--- config.mk ---
export PLATFORM = ihp-sg13g2
export DESIGN_NAME = panel_trabajos
export DESIGN_NICKNAME = d
export VERILOG_FILES = /design/src/rtl/panel_trabajos.sv
export SDC_FILE = /design/constraint.sdc
export NUM_CORES = 1
export LEC_CHECK = 0
export BUFFER_PORTS_ARGS = -buffer_cell sg13g2_buf_2
export CAP_MARGIN = 30
export CORE_UTILIZATION = 47
export DETAILED_ROUTE_END_ITERATION = 12
export GPL_TIMING_DRIVEN = 1
export PLACE_DENSITY = 0.66
export SLEW_MARGIN = 0
export SYNTH_ARGS = -nofsm -noshare
export SYNTH_HDL_FRONTEND = slang
export SYNTH_SLANG_ARGS = --single-unit
--- constraint.sdc ---
create_clock -name clk -period 2.56 [get_ports clk]
set_input_delay 0.256 -clock clk [delete_from_list [all_inputs] [get_ports clk]]
set_output_delay 0.256 -clock clk [all_outputs]
set_load 0.02 [all_outputs]
--- src/rtl/panel_trabajos.sv ---
// panel_trabajos: front-panel job queue and print/scan command sequencer toward the engine.
// Build option: `define AUTO_RETRY_EN re-issues a job once after its first completion timeout.
module panel_trabajos #(
    parameter int DEPTH   = 4,
    parameter int TIMEOUT = 64
) (
    input  logic       clk,
    input  logic       reset,
    input  logic       prendido,
    input  logic       btn_imprimir,
    input  logic       btn_escanear,
    input  logic       sel_color,
    input  logic [0:1] sel_paginas,
    input  logic [0:1] sel_ajustes,
    input  logic       limpiar,
    output logic       imprimir,
    output logic       escanear,
    output logic       color,
    output logic [0:1] paginas,
    output logic [0:1] ajustes_escaner,
    input  logic       esc_escaner,
    input  logic       fin_color,
    input  logic       fin_negro,
    output logic [0:6] display1,
    output logic [0:6] display2
);
    localparam int AW = $clog2(DEPTH);
    localparam int CW = $clog2(TIMEOUT);

    typedef enum logic [2:0] {S_IDLE, S_ISSUE, S_WAIT, S_BLOQ, S_ERROR} state_t;

    state_t          state;
    logic            btn_imp_q, btn_esc_q, esc_q;
    logic            rise_imp, rise_esc;
    logic            push_r, push_ok, issue_go, blk;
    logic [5:0]      job_r, head;
    logic [5:0]      mem [DEPTH];
    logic [AW-1:0]   wr_ptr, rd_ptr;
    logic [AW:0]     count;
    logic            ovf;
    logic [CW-1:0]   cnt;
    logic            act_print;
`ifdef AUTO_RETRY_EN
    logic            retried;
`endif

    always_comb begin
        rise_imp = btn_imprimir & ~btn_imp_q;
        rise_esc = btn_escanear & ~btn_esc_q;
        head     = mem[rd_ptr];
        // job word {print, color, paginas, ajustes}; only print jobs consume ink
        blk      = head[5] && (head[4] ? fin_color : fin_negro);
        issue_go = prendido && !blk &&
                   ((state == S_IDLE && count != '0) || state == S_BLOQ);
        push_ok  = push_r && (count != (AW+1)'(DEPTH) || issue_go);
    end

    // Edge capture: a press registers here and is pushed on the following edge.
    always_ff @(posedge clk) begin
        if (reset) begin
            btn_imp_q <= btn_imprimir;
            btn_esc_q <= btn_escanear;
            push_r    <= 1'b0;
            job_r     <= '0;
        end else begin
            btn_imp_q <= btn_imprimir;
            btn_esc_q <= btn_escanear;
            push_r    <= prendido && (rise_imp || rise_esc);
            job_r     <= {rise_imp, sel_color, sel_paginas, sel_ajustes};
        end
    end

    always_ff @(posedge clk) begin
        if (push_ok)
            mem[wr_ptr] <= job_r;
    end

    always_ff @(posedge clk) begin
        if (reset) begin
            wr_ptr <= '0;
            rd_ptr <= '0;
            count  <= '0;
            ovf    <= 1'b0;
        end else begin
            if (push_ok)
                wr_ptr <= wr_ptr + AW'(1);
            if (issue_go)
                rd_ptr <= rd_ptr + AW'(1);
            if (push_ok && !issue_go)
                count <= count + (AW+1)'(1);
            else if (!push_ok && issue_go)
                count <= count - (AW+1)'(1);
            if (issue_go)
                ovf <= 1'b0;
            else if (push_r && !push_ok)
                ovf <= 1'b1;
        end
    end

    always_ff @(posedge clk) begin
        if (reset) begin
            state           <= S_IDLE;
            imprimir        <= 1'b0;
            escanear        <= 1'b0;
            color           <= 1'b0;
            paginas         <= '0;
            ajustes_escaner <= '0;
            cnt             <= '0;
            act_print       <= 1'b0;
            esc_q           <= esc_escaner;
`ifdef AUTO_RETRY_EN
            retried         <= 1'b0;
`endif
        end else begin
            esc_q    <= esc_escaner;
            imprimir <= 1'b0;
            escanear <= 1'b0;
            if (!prendido) begin
                state <= S_IDLE;
                cnt   <= '0;
            end else begin
                case (state)
                    // BLOQ re-evaluates the same head entry that blocked in IDLE
                    S_IDLE, S_BLOQ: begin
                        if (issue_go) begin
                            state           <= S_ISSUE;
                            imprimir        <= head[5];
                            escanear        <= ~head[5];
                            act_print       <= head[5];
                            color           <= head[4];
                            paginas         <= head[3:2];
                            ajustes_escaner <= head[1:0];
`ifdef AUTO_RETRY_EN
                            retried         <= 1'b0;
`endif
                        end else if (count != '0) begin
                            state <= S_BLOQ;
                        end
                    end
                    S_ISSUE: begin
                        state <= S_WAIT;
                        cnt   <= '0;
                    end
                    S_WAIT: begin
                        if (esc_q && !esc_escaner) begin
                            state <= S_IDLE;
                        end else if (cnt == CW'(TIMEOUT - 1)) begin
                            cnt <= '0;
`ifdef AUTO_RETRY_EN
                            if (!retried) begin
                                retried  <= 1'b1;
                                state    <= S_ISSUE;
                                imprimir <= act_print;
                                escanear <= ~act_print;
                            end else begin
                                state <= S_ERROR;
                            end
`else
                            state <= S_ERROR;
`endif
                        end else begin
                            cnt <= cnt + CW'(1);
                        end
                    end
                    S_ERROR: begin
                        cnt <= cnt + CW'(1);
                        if (limpiar) begin
                            state <= S_IDLE;
                            cnt   <= '0;
                        end
                    end
                    default: state <= S_IDLE;
                endcase
            end
        end
    end

    // Segment order a..g, a is index 0.
    always_comb begin
        case (4'(count))
            4'd0:    display1 = 7'b1111110;
            4'd1:    display1 = 7'b0110000;
            4'd2:    display1 = 7'b1101101;
            4'd3:    display1 = 7'b1111001;
            4'd4:    display1 = 7'b0110011;
            4'd5:    display1 = 7'b1011011;
            4'd6:    display1 = 7'b1011111;
            4'd7:    display1 = 7'b1110000;
            4'd8:    display1 = 7'b1111111;
            default: display1 = 7'b0000000;
        endcase

        display2 = 7'b0000110;
        if (ovf) begin
            display2 = 7'b1000111;
        end else begin
            case (state)
                S_IDLE:           display2 = 7'b0000110;
                S_ISSUE, S_WAIT:  display2 = act_print ? 7'b1100111 : 7'b1001111;
                S_BLOQ:           display2 = 7'b0011111;
                S_ERROR:          display2 = cnt[CW-1] ? 7'b0000000 : 7'b1001111;
                default:          display2 = 7'b0000110;
            endcase
        end
    end
endmodule
### Word level (Yosys, flattened, before mapping)

Memory sizes are Yosys's and may differ from the RTL's. A register that Yosys moved wholly into a read port is not among the register bits.
Index checks and enable logic that the tools add are counted.

| operators by class | value |
|---|---|
| divide/modulo/power cells | 0 |
| order comparisons | 0 |
| shift operators | 0 |
| equal/unequal tests | 10 |
| multipliers | 0 |
| add/subtract/negate cells | 5 |
| reduce and logical (&&, ||, !) cells | 29 |
| multiplexer cells | 23 |
| bitwise gates (word level) | 8 |

Operators with widths:

| operator | number |
|---|---|
| 2-to-1 mux 3 bit | 9 |
| 2-to-1 mux 6 bit | 4 |
| case mux 7 bit (3 select lines) | 1 |
| case mux 6 bit (3 select lines) | 1 |
| 2-to-1 mux 7 bit | 2 |
| case mux 3 bit (4 select lines) | 1 |
| logical AND 1 bit | 10 |
| != test 3 bit (second input constant) | 3 |
| OR reduction 2 bit | 4 |
| adder 6 x 1 -> 6 bit (second input constant) | 1 |
| equality test 3 x 2 -> 1 bit (second input constant) | 2 |
| equality test 6 bit (second input constant) | 1 |
| NOT 1 bit | 6 |
| AND reduction 3 bit | 2 |
| nonzero test 3 bit | 2 |
| adder 2 x 1 -> 2 bit (second input constant) | 2 |
| zero test 1 bit | 4 |
| 2-to-1 mux 2 bit | 2 |
| != test 2 bit (second input constant) | 2 |
| OR reduction 4 bit | 1 |
| adder 3 x 1 -> 3 bit (second input constant) | 1 |
| equality test 3 x 1 -> 1 bit (second input constant) | 1 |
| equality test 3 bit (second input constant) | 1 |
| zero test 3 bit | 1 |
| other kinds (6) | 11 |

| storage, ports and cells | value |
|---|---|
| memories | 2 |
| latch bits | 0 |
| bits of input ports | 14 |
| memory bits (writable) | 24 |
| bits in read-only memories | 56 |
| flip-flop bits (word level) | 35 |

Memories:

| name | depth | width | read ports | clocked after Yosys merged registers in | write ports | RTL line | source |
|---|---|---|---|---|---|---|---|
| (no name shown) | 8 | 7 | 1 | 1 | 0 | 180 | `case (4'(count))` |
| mem | 4 | 6 | 1 | 1 | 1 | 37 | `logic [5:0] mem [DEPTH];` |

### Longest topological paths before layout

Gate-level depths: netlist of run 1.

| depth | value |
|---|---|
| word-level depth | 13 |
| mapped depth | 9 |
| gate-level depth less buffers | 6 |

### Least setup slack after synthesis of run 1

No wires, ideal clock.

| timing | value |
|---|---|
| path type | register to register |
| start point | register with a tool-made name |
| end point | memory mem[0][0] |
| stages on the path, launching flop included | 10 |
| required time | 2.438 ns |
| slack | 1.010 ns |
| setup time | 0.122 ns |
| data arrival time | 1.428 ns |
| path buffers | 3 |
| cells stage by stage | dfrbpq_1 -> buf_8 -> mux4_1 -> mux2_2 -> a22oi_1 -> buf_4 -> o21ai_1 -> buf_4 -> nor3_2 -> mux2_1 |

RTL lines:

| what | RTL line |
|---|---|
| end, declared | 37 |

==> results of run 1 <==
## cell type report
| cell class | instances | area [um^2] |
|---|---|---|
| Fill cell | 696 | 5530 |
| Sequential cell | 68 | 3330 |
| Multi-Input combinational cell | 234 | 2650 |
| Tie cell | 68 | 494 |
| Timing Repair Buffer | 55 | 488 |
| Clock buffer | 17 | 392 |
| Clock inverter | 12 | 65.3 |
| Inverter | 12 | 65.3 |
## metrics by stage
stage	area, um^2	total power, mW	hold WS [ps]	cells
2_1_floorplan	6710	2.44	284	401
3_3_place_gp	6970	2.67	289	434
3_5_place_dp	6970	2.67	291	434
4_1_cts	7430	3.47	5.31	463
5_1_grt	7480	3.65	39.4	466
6_report	7480	3.46	71.1	466
## cell families after synthesis
family | Yosys count | synth area share, %
xor gates and xnor gates | 6 | 1.40
muxes | 37 | 12.7
DFF | 68 | 53.5
buffers and inverters | 31 | 3.82
AOI/OAI and AO/OA | 66 | 10.6
and+or+nand+nor | 125 | 17.7
other | 1 | 0.117
## synth_stat cells, types with 2 or more instances
master,count
dfrbpq_1,68
mux2_1,30
nor2_1,30
nand2_1,29
a21oi_1,26
o21ai_1,25
nor2b_1,15
buf_1,14
inv_1,12
nand2b_1,12
a221oi_1,8
nor3_1,8
or3_1,7
mux4_1,6
nand3_1,5
a21o_1,4
or2_1,4
xnor2_1,4
a22oi_1,3
and2_1,3
nand3b_1,3
nor3_2,3
buf_2,2
buf_4,2
nor4_1,2
xor2_1,2
## path summary, 6_finish.rpt
path	startpoint	end	slack [ps]	cells after the start
min	sel_color	job_r[4]	70	2
min reg2reg	paginas[1]	paginas[1]	300	2
max	flop	mem[0][4]	520	6
max reg2reg	flop	mem[0][4]	520	6
## power by group through the flow
| stage | sequential, mW | clock (mW) | combinational (mW) |
|---|---|---|---|
| after global placement | 1.72 | 0 | 0.949 |
| after CTS | 1.71 | 0.808 | 0.952 |
| final | 1.71 | 0.787 | 0.960 |
| after floorplan | 1.72 | 0 | 0.719 |
| after global routing | 1.72 | 0.858 | 1.07 |
| after detailed placement | 1.72 | 0 | 0.948 |
## worst max-delay path: cells and delay by family (launching register included)
kind | cells | cell delay, ps
AOI/OAI and AO/OA | 2 | 520
DFF | 1 | 350
and+or+nand+nor | 1 | 310
muxes | 3 | 740
## registers in the layout, summed over array words and instances, names as in the netlist, 3 cells and up, named ones only
register  cells
cnt           6
state         3
mem          24
count         3
job_r         6
display1      7
## routing by layer
metal | vias to the layer above | wire length (um)
Metal3 | 64 | 4420
Metal5 | - | 0
Metal4 | 0 | 402
Metal2 | 1118 | 4970
Metal1 | 1410 | -
## repair_timing
action                                 in CTS  in global routing
setup endpoints to repair                   0                  0
endpoints found under the hold margin       0                  3
hold buffers                                0                  3
==> metrics.csv, run 1 <==
stage,metric,value,unit
floorplan,Initial Util,47.8,%
global_routing,Metal2 Use GR,16.4,%
critical_path,Startpoint Class,flop,
global_routing,GRT Max-Usage Layer,Metal2,
timing,final setup margin,524,ps
run,max-cap violations,0,
cts,CTS Buffer Depth,2,
floorplan,num ports,35,
cells_and_area,share of cells above drive strength 1,12.0,%
cts,clk sinks,68,
timing,period utilization,79.5,%
route,1st-pass router iterations,4,
timing,max-slew violations,0,
cts,H-Tree Depth,4,
power,leakage,383,nW
synthesis,Main synth FF type,dfrbpq_1,
placement,pre-CTS setup slack,509,ps
critical_path,max incr delay on CP,350,ps
timing,max-fanout violation count,1,
cells_and_area,synthesis-to-layout area growth,20.2,%
cts,TritonCTS buffer count,17,
floorplan,core area,0.0130,mm^2
cts,CTS tree,built,
min_path,Worst Hold Class,input port to flop,
power,Sw Share,26.2,%
route,DRC viols,0,
cells_and_area,most frequent cells in the layout,"dfrbpq_1, tiehi, buf_2",
power,Int Pwr,2.55,mW
power,VDD IR-drop max,8.57,mV
cells_and_area,fin util,57.5,%
route,Starting DRT DRC Count,208,
cts,Clock transition at path regs,30,ps
synthesis,register area share after synthesis,53.5,%
timing,Layout Skew,3.83,ps
power,Psw,0.905,mW
power,Power Dens Cells,462,mW/mm^2
timing,Fin. Hold Viols,0,
timing,slew margin rel.,79.1,%
synthesis,largest area contributor in the netlist,dfrbpq_1,
critical_path,Crit-path slowest cell,dfrbpq_1,
floorplan,Die X,150,um
placement,DP HPWL,7460,um
placement,routability cong.,0.464,
cts,post-CTS setup buffers,0,
critical_path,CP Data Required Time,2770,ps
critical_path,"Critical Path, Cell by Cell","mux4_1, mux2_2, a22oi_1, o21ai_1, nor3_2, mux2_1",
floorplan,well tap count,0,
floorplan,die height,150,um
power,clock power share,22.8,%
synthesis,"Avg Cell Area, Syn",18.6,um^2
global_routing,vias in the first global route,2720,
timing,Slew @ Worst Pin,524,ps
synthesis,"top cells by area, synth","dfrbpq_1, mux2_1, a21oi_1",
global_routing,largest net degree at the start of global routing,17,
route,final WL,9790,um
timing,Peak Freq,491,MHz
global_routing,grt ovf,0,
floorplan,# rows,30,
critical_path,endpoint class of the critical path,flop,
critical_path,Setup CP Type,flop to flop,
floorplan,die outline area,0.0225,mm^2
timing,TNS Setup,0,ps
cts,CTS Root Cell,buf_4,
global_routing,initial antenna violation count,0,
synthesis,area share of the largest cell type after synthesis,53.5,%
power,Flop pwr share,49.4,%
synthesis,Synth Warn #,1,
cts,post-CTS sizing,0,
global_routing,Metal4 usage,0,%
timing,setup violators final,0,
synthesis,Yosys reg bits,68,
global_routing,first-pass GRT wire length,16400,um
synthesis,distinct cell type count after synthesis,33,
placement,IO buf count,34,
route,Avg WL per Cell,21.0,um
synthesis,Syn Std Cell Area,0.00622,mm^2
route,DR vias/cell,5.56,
timing,RSZ-0062 raised after global routing,no,
status,failing checks,fanout limit,
power,Comb pwr share,27.8,%
critical_path,crit path DAT,2250,ps
route,vias post-DR,2592,
timing,minimum clock period,2040,ps
cells_and_area,ANT cells,0,
cells_and_area,nets,470,
route,Final ANT Viol Nets,0,
global_routing,Total Routing Usage GR,6.52,%
critical_path,largest fanout on the critical path,7,
synthesis,Post-Syn Instances,334,
status,status,"finished, violations left",
global_routing,GR Util Metal3,10.3,%
cts,latest clock arrival within the worst-skew pair,330,ps
No activity file was read; power rests on OpenSTA's default activity.
==> run 2, diff against run 1 <==
Clock period 2.56 ns to 2.1 ns, I/O delays scaled along.
==> run 2 against run 1 <==
The run still ends with fanout limit unresolved. Highest routed layer unchanged. Power up 23%. Maximum frequency is 7.9% higher. Routed wire length grew 3.5%.
==> metrics.csv, run 2 (same netlist as run 1, synthesis figures left out) <==
stage,metric,value,unit,change
run,max-cap violations,0,,unchanged
floorplan,num ports,35,,unchanged
timing,Slew @ Worst Pin,456,ps,-67.7 ps
cells_and_area,Sequential Area,0.00333,mm^2,unchanged
route,DRT Metal2 WL,5450,um,+9.8%
timing,TNS Setup,0,ps,unchanged
timing,minimum clock period,1890,ps,-150 ps
power,VDD IR-drop max,12.0,mV,+40%
cts,clk sinks,68,,unchanged
cells_and_area,most frequent cells in the layout,"dfrbpq_1, tiehi, buf_2",,
power,Comb pwr share,28.3,%,+0.5 points
route,Avg WL per Cell,21.2,um,+1.1%
power,Psw,1.12,mW,+24%
cells_and_area,synthesis-to-layout area growth,22.3,%,
floorplan,die outline area,0.0225,mm^2,unchanged
floorplan,# rows,30,,unchanged
cells_and_area,nets,481,,+2.3%
critical_path,CP Data Required Time,2310,ps,-460 ps
timing,Layout Skew,5.76,ps,+1.94 ps
timing,max-fanout violation count,1,,unchanged
cts,CTS tree,built,,
placement,routability cong.,0.475,,+2.4%
global_routing,grt ovf,0,,unchanged
global_routing,vias in the first global route,2800,,+2.9%
power,Power Dens Cells,558,mW/mm^2,+21%
power,clock power share,22.7,%,about the same
status,failing checks,fanout limit,,
floorplan,well tap count,0,,unchanged
floorplan,die height,150,um,unchanged
floorplan,Die X,150,um,unchanged
global_routing,Total Routing Usage GR,6.55,%,+0.031 points
floorplan,core area,0.0130,mm^2,unchanged
floorplan,Initial Util,47.8,%,unchanged
route,Starting DRT DRC Count,222,,+6.7%
cells_and_area,multi-input logic area,0.00265,mm^2,unchanged
timing,Fin. Hold Viols,0,,unchanged
timing,RSZ-0062 raised after global routing,no,,
timing,slew margin rel.,81.8,%,+2.7 points
cells_and_area,Layout fillers,692,,-0.57%
power,Int Pwr,3.13,mW,+23%
route,DRC viols,0,,unchanged
placement,DP HPWL,7630,um,+2.3%
power,Sw Share,26.4,%,+0.21 points
route,WL Metal3,4320,um,-2.2%
cts,Clock transition at path regs,30,ps,about the same
timing,setup violators final,0,,unchanged
critical_path,crit path DAT,2100,ps,-150 ps
power,leakage,376,nW,-1.8%
global_routing,first-pass GRT wire length,16600,um,+1.0%
power,Flop pwr share,49.0,%,-0.4 points
cts,CTS Buffer Depth,2,,unchanged
min_path,Worst Hold Class,input port to flop,,
placement,placed cells,440,,+1.4%
cells_and_area,fin util,58.5,%,+0.98 points
placement,IO buf count,34,,unchanged
timing,period utilization,89.8,%,+10 points
route,Final ANT Viol Nets,0,,unchanged
critical_path,Startpoint Class,flop,,
cells_and_area,share of cells above drive strength 1,11.9,%,-0.067 points
cts,TritonCTS buffer count,17,,unchanged
timing,Peak Freq,530,MHz,+7.9%
global_routing,largest net degree at the start of global routing,17,,unchanged
cts,latest clock arrival within the worst-skew pair,330,ps,about the same
route,routed wl Metal4,360,um,-10%
status,status,"finished, violations left",,
cells_and_area,Largest register FFs,24,,unchanged
route,final WL,10100,um,+3.5%
cells_and_area,Non-Filler Instances,477,,+2.4%
critical_path,endpoint class of the critical path,flop,,
route,1st-pass router iterations,4,,unchanged
cells_and_area,ANT cells,0,,unchanged
critical_path,Setup CP Type,flop to flop,,
critical_path,largest fanout on the critical path,8,,+1
global_routing,initial antenna violation count,0,,unchanged
timing,max-slew violations,0,,unchanged
route,DR vias/cell,5.56,,about the same
route,vias post-DR,2654,,+2.4%
cts,H-Tree Depth,4,,unchanged
timing,final hold slack,55.9,ps,-15.2 ps
cells_and_area,Reg with most FFs,mem,,
cts,CTS Root Cell,buf_4,,
## run 2: power by group through the flow
stage | clock network (mW) | registers, mW | logic [mW]
finish | 0.965 | 2.08 | 1.20
global route | 1.05 | 2.10 | 1.33
CTS | 0.987 | 2.08 | 1.19
detailed placement | 0 | 2.10 | 1.18
global placement | 0 | 2.10 | 1.16
floorplan | 0 | 2.10 | 0.876
## run 2: per-stage QoR
step / cell area (um^2) / total power [mW] / worst slack (ps)
finish: 7610 / 4.25 / 214
floorplan: 6710 / 2.98 / 550
global placement: 7020 / 3.26 / 282
CTS: 7520 / 4.25 / 185
detailed placement: 7020 / 3.28 / 198
global route: 7610 / 4.48 / 50.4
## run 2: per-layer routing
layer	share of wire, %	up-vias	global-route usage, %
Metal5	0	-	0
Metal2	54	1162	16.7
Metal1	-	1427	-
Metal3	43	65	9.91
Metal4	3.6	0	0.430
## run 2: cell type report
class | count | share of cell area [%]
Tie cell | 68 | 6.49
Clock inverter | 12 | 0.859
Multi-Input combinational cell | 234 | 34.8
Sequential cell | 68 | 43.8
Timing Repair Buffer | 66 | 8.08
Clock buffer | 17 | 5.15
Inverter | 12 | 0.859
## run 2: path summary, 6_finish.rpt
path	to	depth (start not counted)	startpoint	slack (ps)
worst min-delay path	ovf	2	reset	60
worst min register to register	ajustes_escaner[0]	2	ajustes_escaner[0]	300
worst max register to register	count[2]	9	flop	210
worst max-delay path	count[2]	9	flop	210
## run 2: what timing repair did
action | CTS | global route
setup buffers | 0 | 0
setup endpoints to repair | 0 | 1
gates resized for setup | 0 | 1
endpoints found under the hold margin | 3 | 5
hold buffers | 3 | 5
## run 2: worst max-delay path: stages (launching register included)
cell,delay [ps]
dfrbpq_1,240
mux4_1,290
mux2_2,190
a22oi_1,110
buf_1,150
buf_1,200
buf_1,210
nor2_1,110
a21oi_1,100
mux2_1,170
==> run 3, diff against run 2 <==
Clock period 2.1 ns to 1.9 ns, I/O delays scaled along.
==> run 3 against run 2 <==
The flow still finishes with violations (fanout limit). Critical path depth down 1. Routed wire length is 0.56% lower. Die area did not move. Clock power is 9% higher. Sequential power increased by 11%. First-iteration DRC count is 0.90% higher. Register-to-register slack worse by 90 ps. Critical path type unchanged. Critical endpoint is now display1[3].
==> metrics.csv, run 3 (same netlist as run 1, synthesis figures left out) <==
stage,metric,value,unit,change
critical_path,Crit-path slowest cell,mux4_1,,
critical_path,Startpoint Class,flop,,
route,DRT Metal2 WL,5350,um,-1.9%
global_routing,initial antenna violation count,0,,unchanged
critical_path,largest fanout on the critical path,8,,unchanged
cts,Clock transition at path regs,30,ps,about the same
min_path,Worst Hold Class,input port to flop,,
timing,period utilization,93.3,%,+3.4 points
cts,H-Tree Depth,4,,unchanged
placement,IO buf count,34,,unchanged
critical_path,crit path capture,display1[3],,
floorplan,Die X,150,um,unchanged
cells_and_area,share of cells above drive strength 1,11.8,%,-0.18 points
timing,Peak Freq,564,MHz,+6.4%
cts,CTS tree,built,,
critical_path,Setup CP Type,flop to flop,,
critical_path,FF-to-FF setup slack,130,ps,-90 ps
critical_path,CP most frequent cell,buf_1,,
critical_path,reg2reg end,display1[3],,
timing,max-slew violations,0,,unchanged
critical_path,CP Data Required Time,2110,ps,-200 ps
critical_path,endpoint class of the critical path,flop,,
power,Power Dens Cells,615,mW/mm^2,+10%
critical_path,crit path DAT,1980,ps,-120 ps
route,DR vias/cell,5.59,,+0.44%
route,Final ANT Viol Nets,0,,unchanged
cells_and_area,ANT cells,0,,unchanged
power,VDD IR-drop max,4.42,mV,-63%
route,final WL,10100,um,-0.56%
placement,post-placement cell area,0.00701,mm^2,-0.10%
cts,CTS Buffer Depth,2,,unchanged
timing,setup violators final,0,,unchanged
route,vias post-DR,2660,,+0.23%
power,leakage,371,nW,-1.2%
timing,TNS Setup,0,ps,unchanged
global_routing,largest net degree at the start of global routing,17,,unchanged
cells_and_area,Reg with most FFs,mem,,
global_routing,first-pass GRT wire length,16500,um,-0.43%
floorplan,Initial Util,47.8,%,unchanged
critical_path,max incr delay on CP,280,ps,about the same
timing,Layout Skew,5.64,ps,-0.121 ps
timing,RSZ-0062 raised after global routing,no,,
cells_and_area,synthesis-to-layout area growth,22.1,%,
cells_and_area,fin area,0.00760,mm^2,-0.12%
critical_path,cell count of the worst reg-to-reg path,8,,-1
status,status,"finished, violations left",,
floorplan,well tap count,0,,unchanged
cells_and_area,nets,480,,-0.21%
timing,minimum clock period,1770,ps,-114 ps
global_routing,grt ovf,0,,unchanged
cts,clk sinks,68,,unchanged
route,WL Metal3,4380,um,+1.3%
cts,CTS Root Cell,buf_4,,
timing,slew margin rel.,84.8,%,+3.0 points
floorplan,num ports,35,,unchanged
critical_path,"Critical Path, Cell by Cell","mux4_1, mux2_2, a22oi_1, buf_1, buf_1, mux2_1, nor4_1, nor2_1",,
cells_and_area,most frequent cells in the layout,"dfrbpq_1, tiehi, buf_2",,
timing,Slew @ Worst Pin,382,ps,-74.5 ps
status,failing checks,fanout limit,,
route,Avg WL per Cell,21.2,um,-0.35%
placement,routability cong.,0.470,,-1.2%
cts,latest clock arrival within the worst-skew pair,330,ps,about the same
floorplan,core area,0.0130,mm^2,unchanged
cells_and_area,Largest register FFs,24,,unchanged
route,1st-pass router iterations,4,,unchanged
timing,max-fanout violation count,1,,unchanged
floorplan,die height,150,um,unchanged
run,max-cap violations,0,,unchanged
cts,TritonCTS buffer count,17,,unchanged
floorplan,# rows,30,,unchanged
route,Starting DRT DRC Count,224,,+0.90%
floorplan,die outline area,0.0225,mm^2,unchanged
placement,DP HPWL,7760,um,+1.7%
route,routed wl Metal4,344,um,-4.4%
global_routing,Total Routing Usage GR,6.55,%,unchanged
route,DRC viols,0,,unchanged
global_routing,vias in the first global route,2709,,-3.3%
timing,Fin. Hold Viols,0,,unchanged
[run 3: layer usage]
layer,vias up,global-route usage (%),part of all wire [%]
Metal5,-,0,0.060
Metal4,2,0.0614,3.4
Metal3,64,10.0,43
Metal2,1167,16.9,53
Metal1,1427,-,-
[run 3: power breakdown]
| part | total, mW | switching (mW) | internal (mW) |
|---|---|---|---|
| clock network | 1.05 | 0.394 | 0.652 |
| registers | 2.30 | 0.0865 | 2.22 |
| logic | 1.32 | 0.741 | 0.580 |
[run 3: worst min path at each step]
| stage | end | start | depth (start not counted) |
|---|---|---|---|
| after floorplan | btn_esc_q | btn_escanear | 0 |
| after global placement | color | color | 2 |
| after detailed placement | color | color | 2 |
| after CTS | job_r[0] | sel_ajustes[1] | 2 |
| after global routing | ovf | reset | 2 |
| final | ovf | reset | 2 |
[run 3: metrics by stage]
stage          power [mW]  setup slack [ps]  cells  hold WS [ps]  util (%)
2_1_floorplan        3.29               350    401           222         -
3_3_place_gp         3.60               201    439           289      53.9
3_5_place_dp         3.63               166    439           288      53.9
4_1_cts              4.70               162    475          3.50      58.3
5_1_grt              4.92              61.8    476          11.2      58.4
6_report             4.67               128    476          27.0      58.4
[run 3: cell type report]
| cell class | instances | area (um^2) |
|---|---|---|
| fill | 716 | 5410 |
| sequential | 68 | 3330 |
| multi-input combinational | 234 | 2650 |
| timing repair buffer | 65 | 606 |
| tie | 68 | 494 |
| clock buffer | 17 | 392 |
| clock inverter | 12 | 65.3 |
| inverter | 12 | 65.3 |
[run 3: worst max-delay path: cells and delay by family, from the launching register on]
kind                   cells  cell delay [ps]
muxes                      3              680
DFF                        1              240
and+or+nand+nor            2              230
AOI/OAI and AO/OA          1              100
buffers and inverters      2              400
[run 3: what timing repair did]
item	in CTS	in global routing
setup buffers	0	0
endpoints found under the hold margin	7	1
hold buffers	7	1
gates resized for setup	0	0
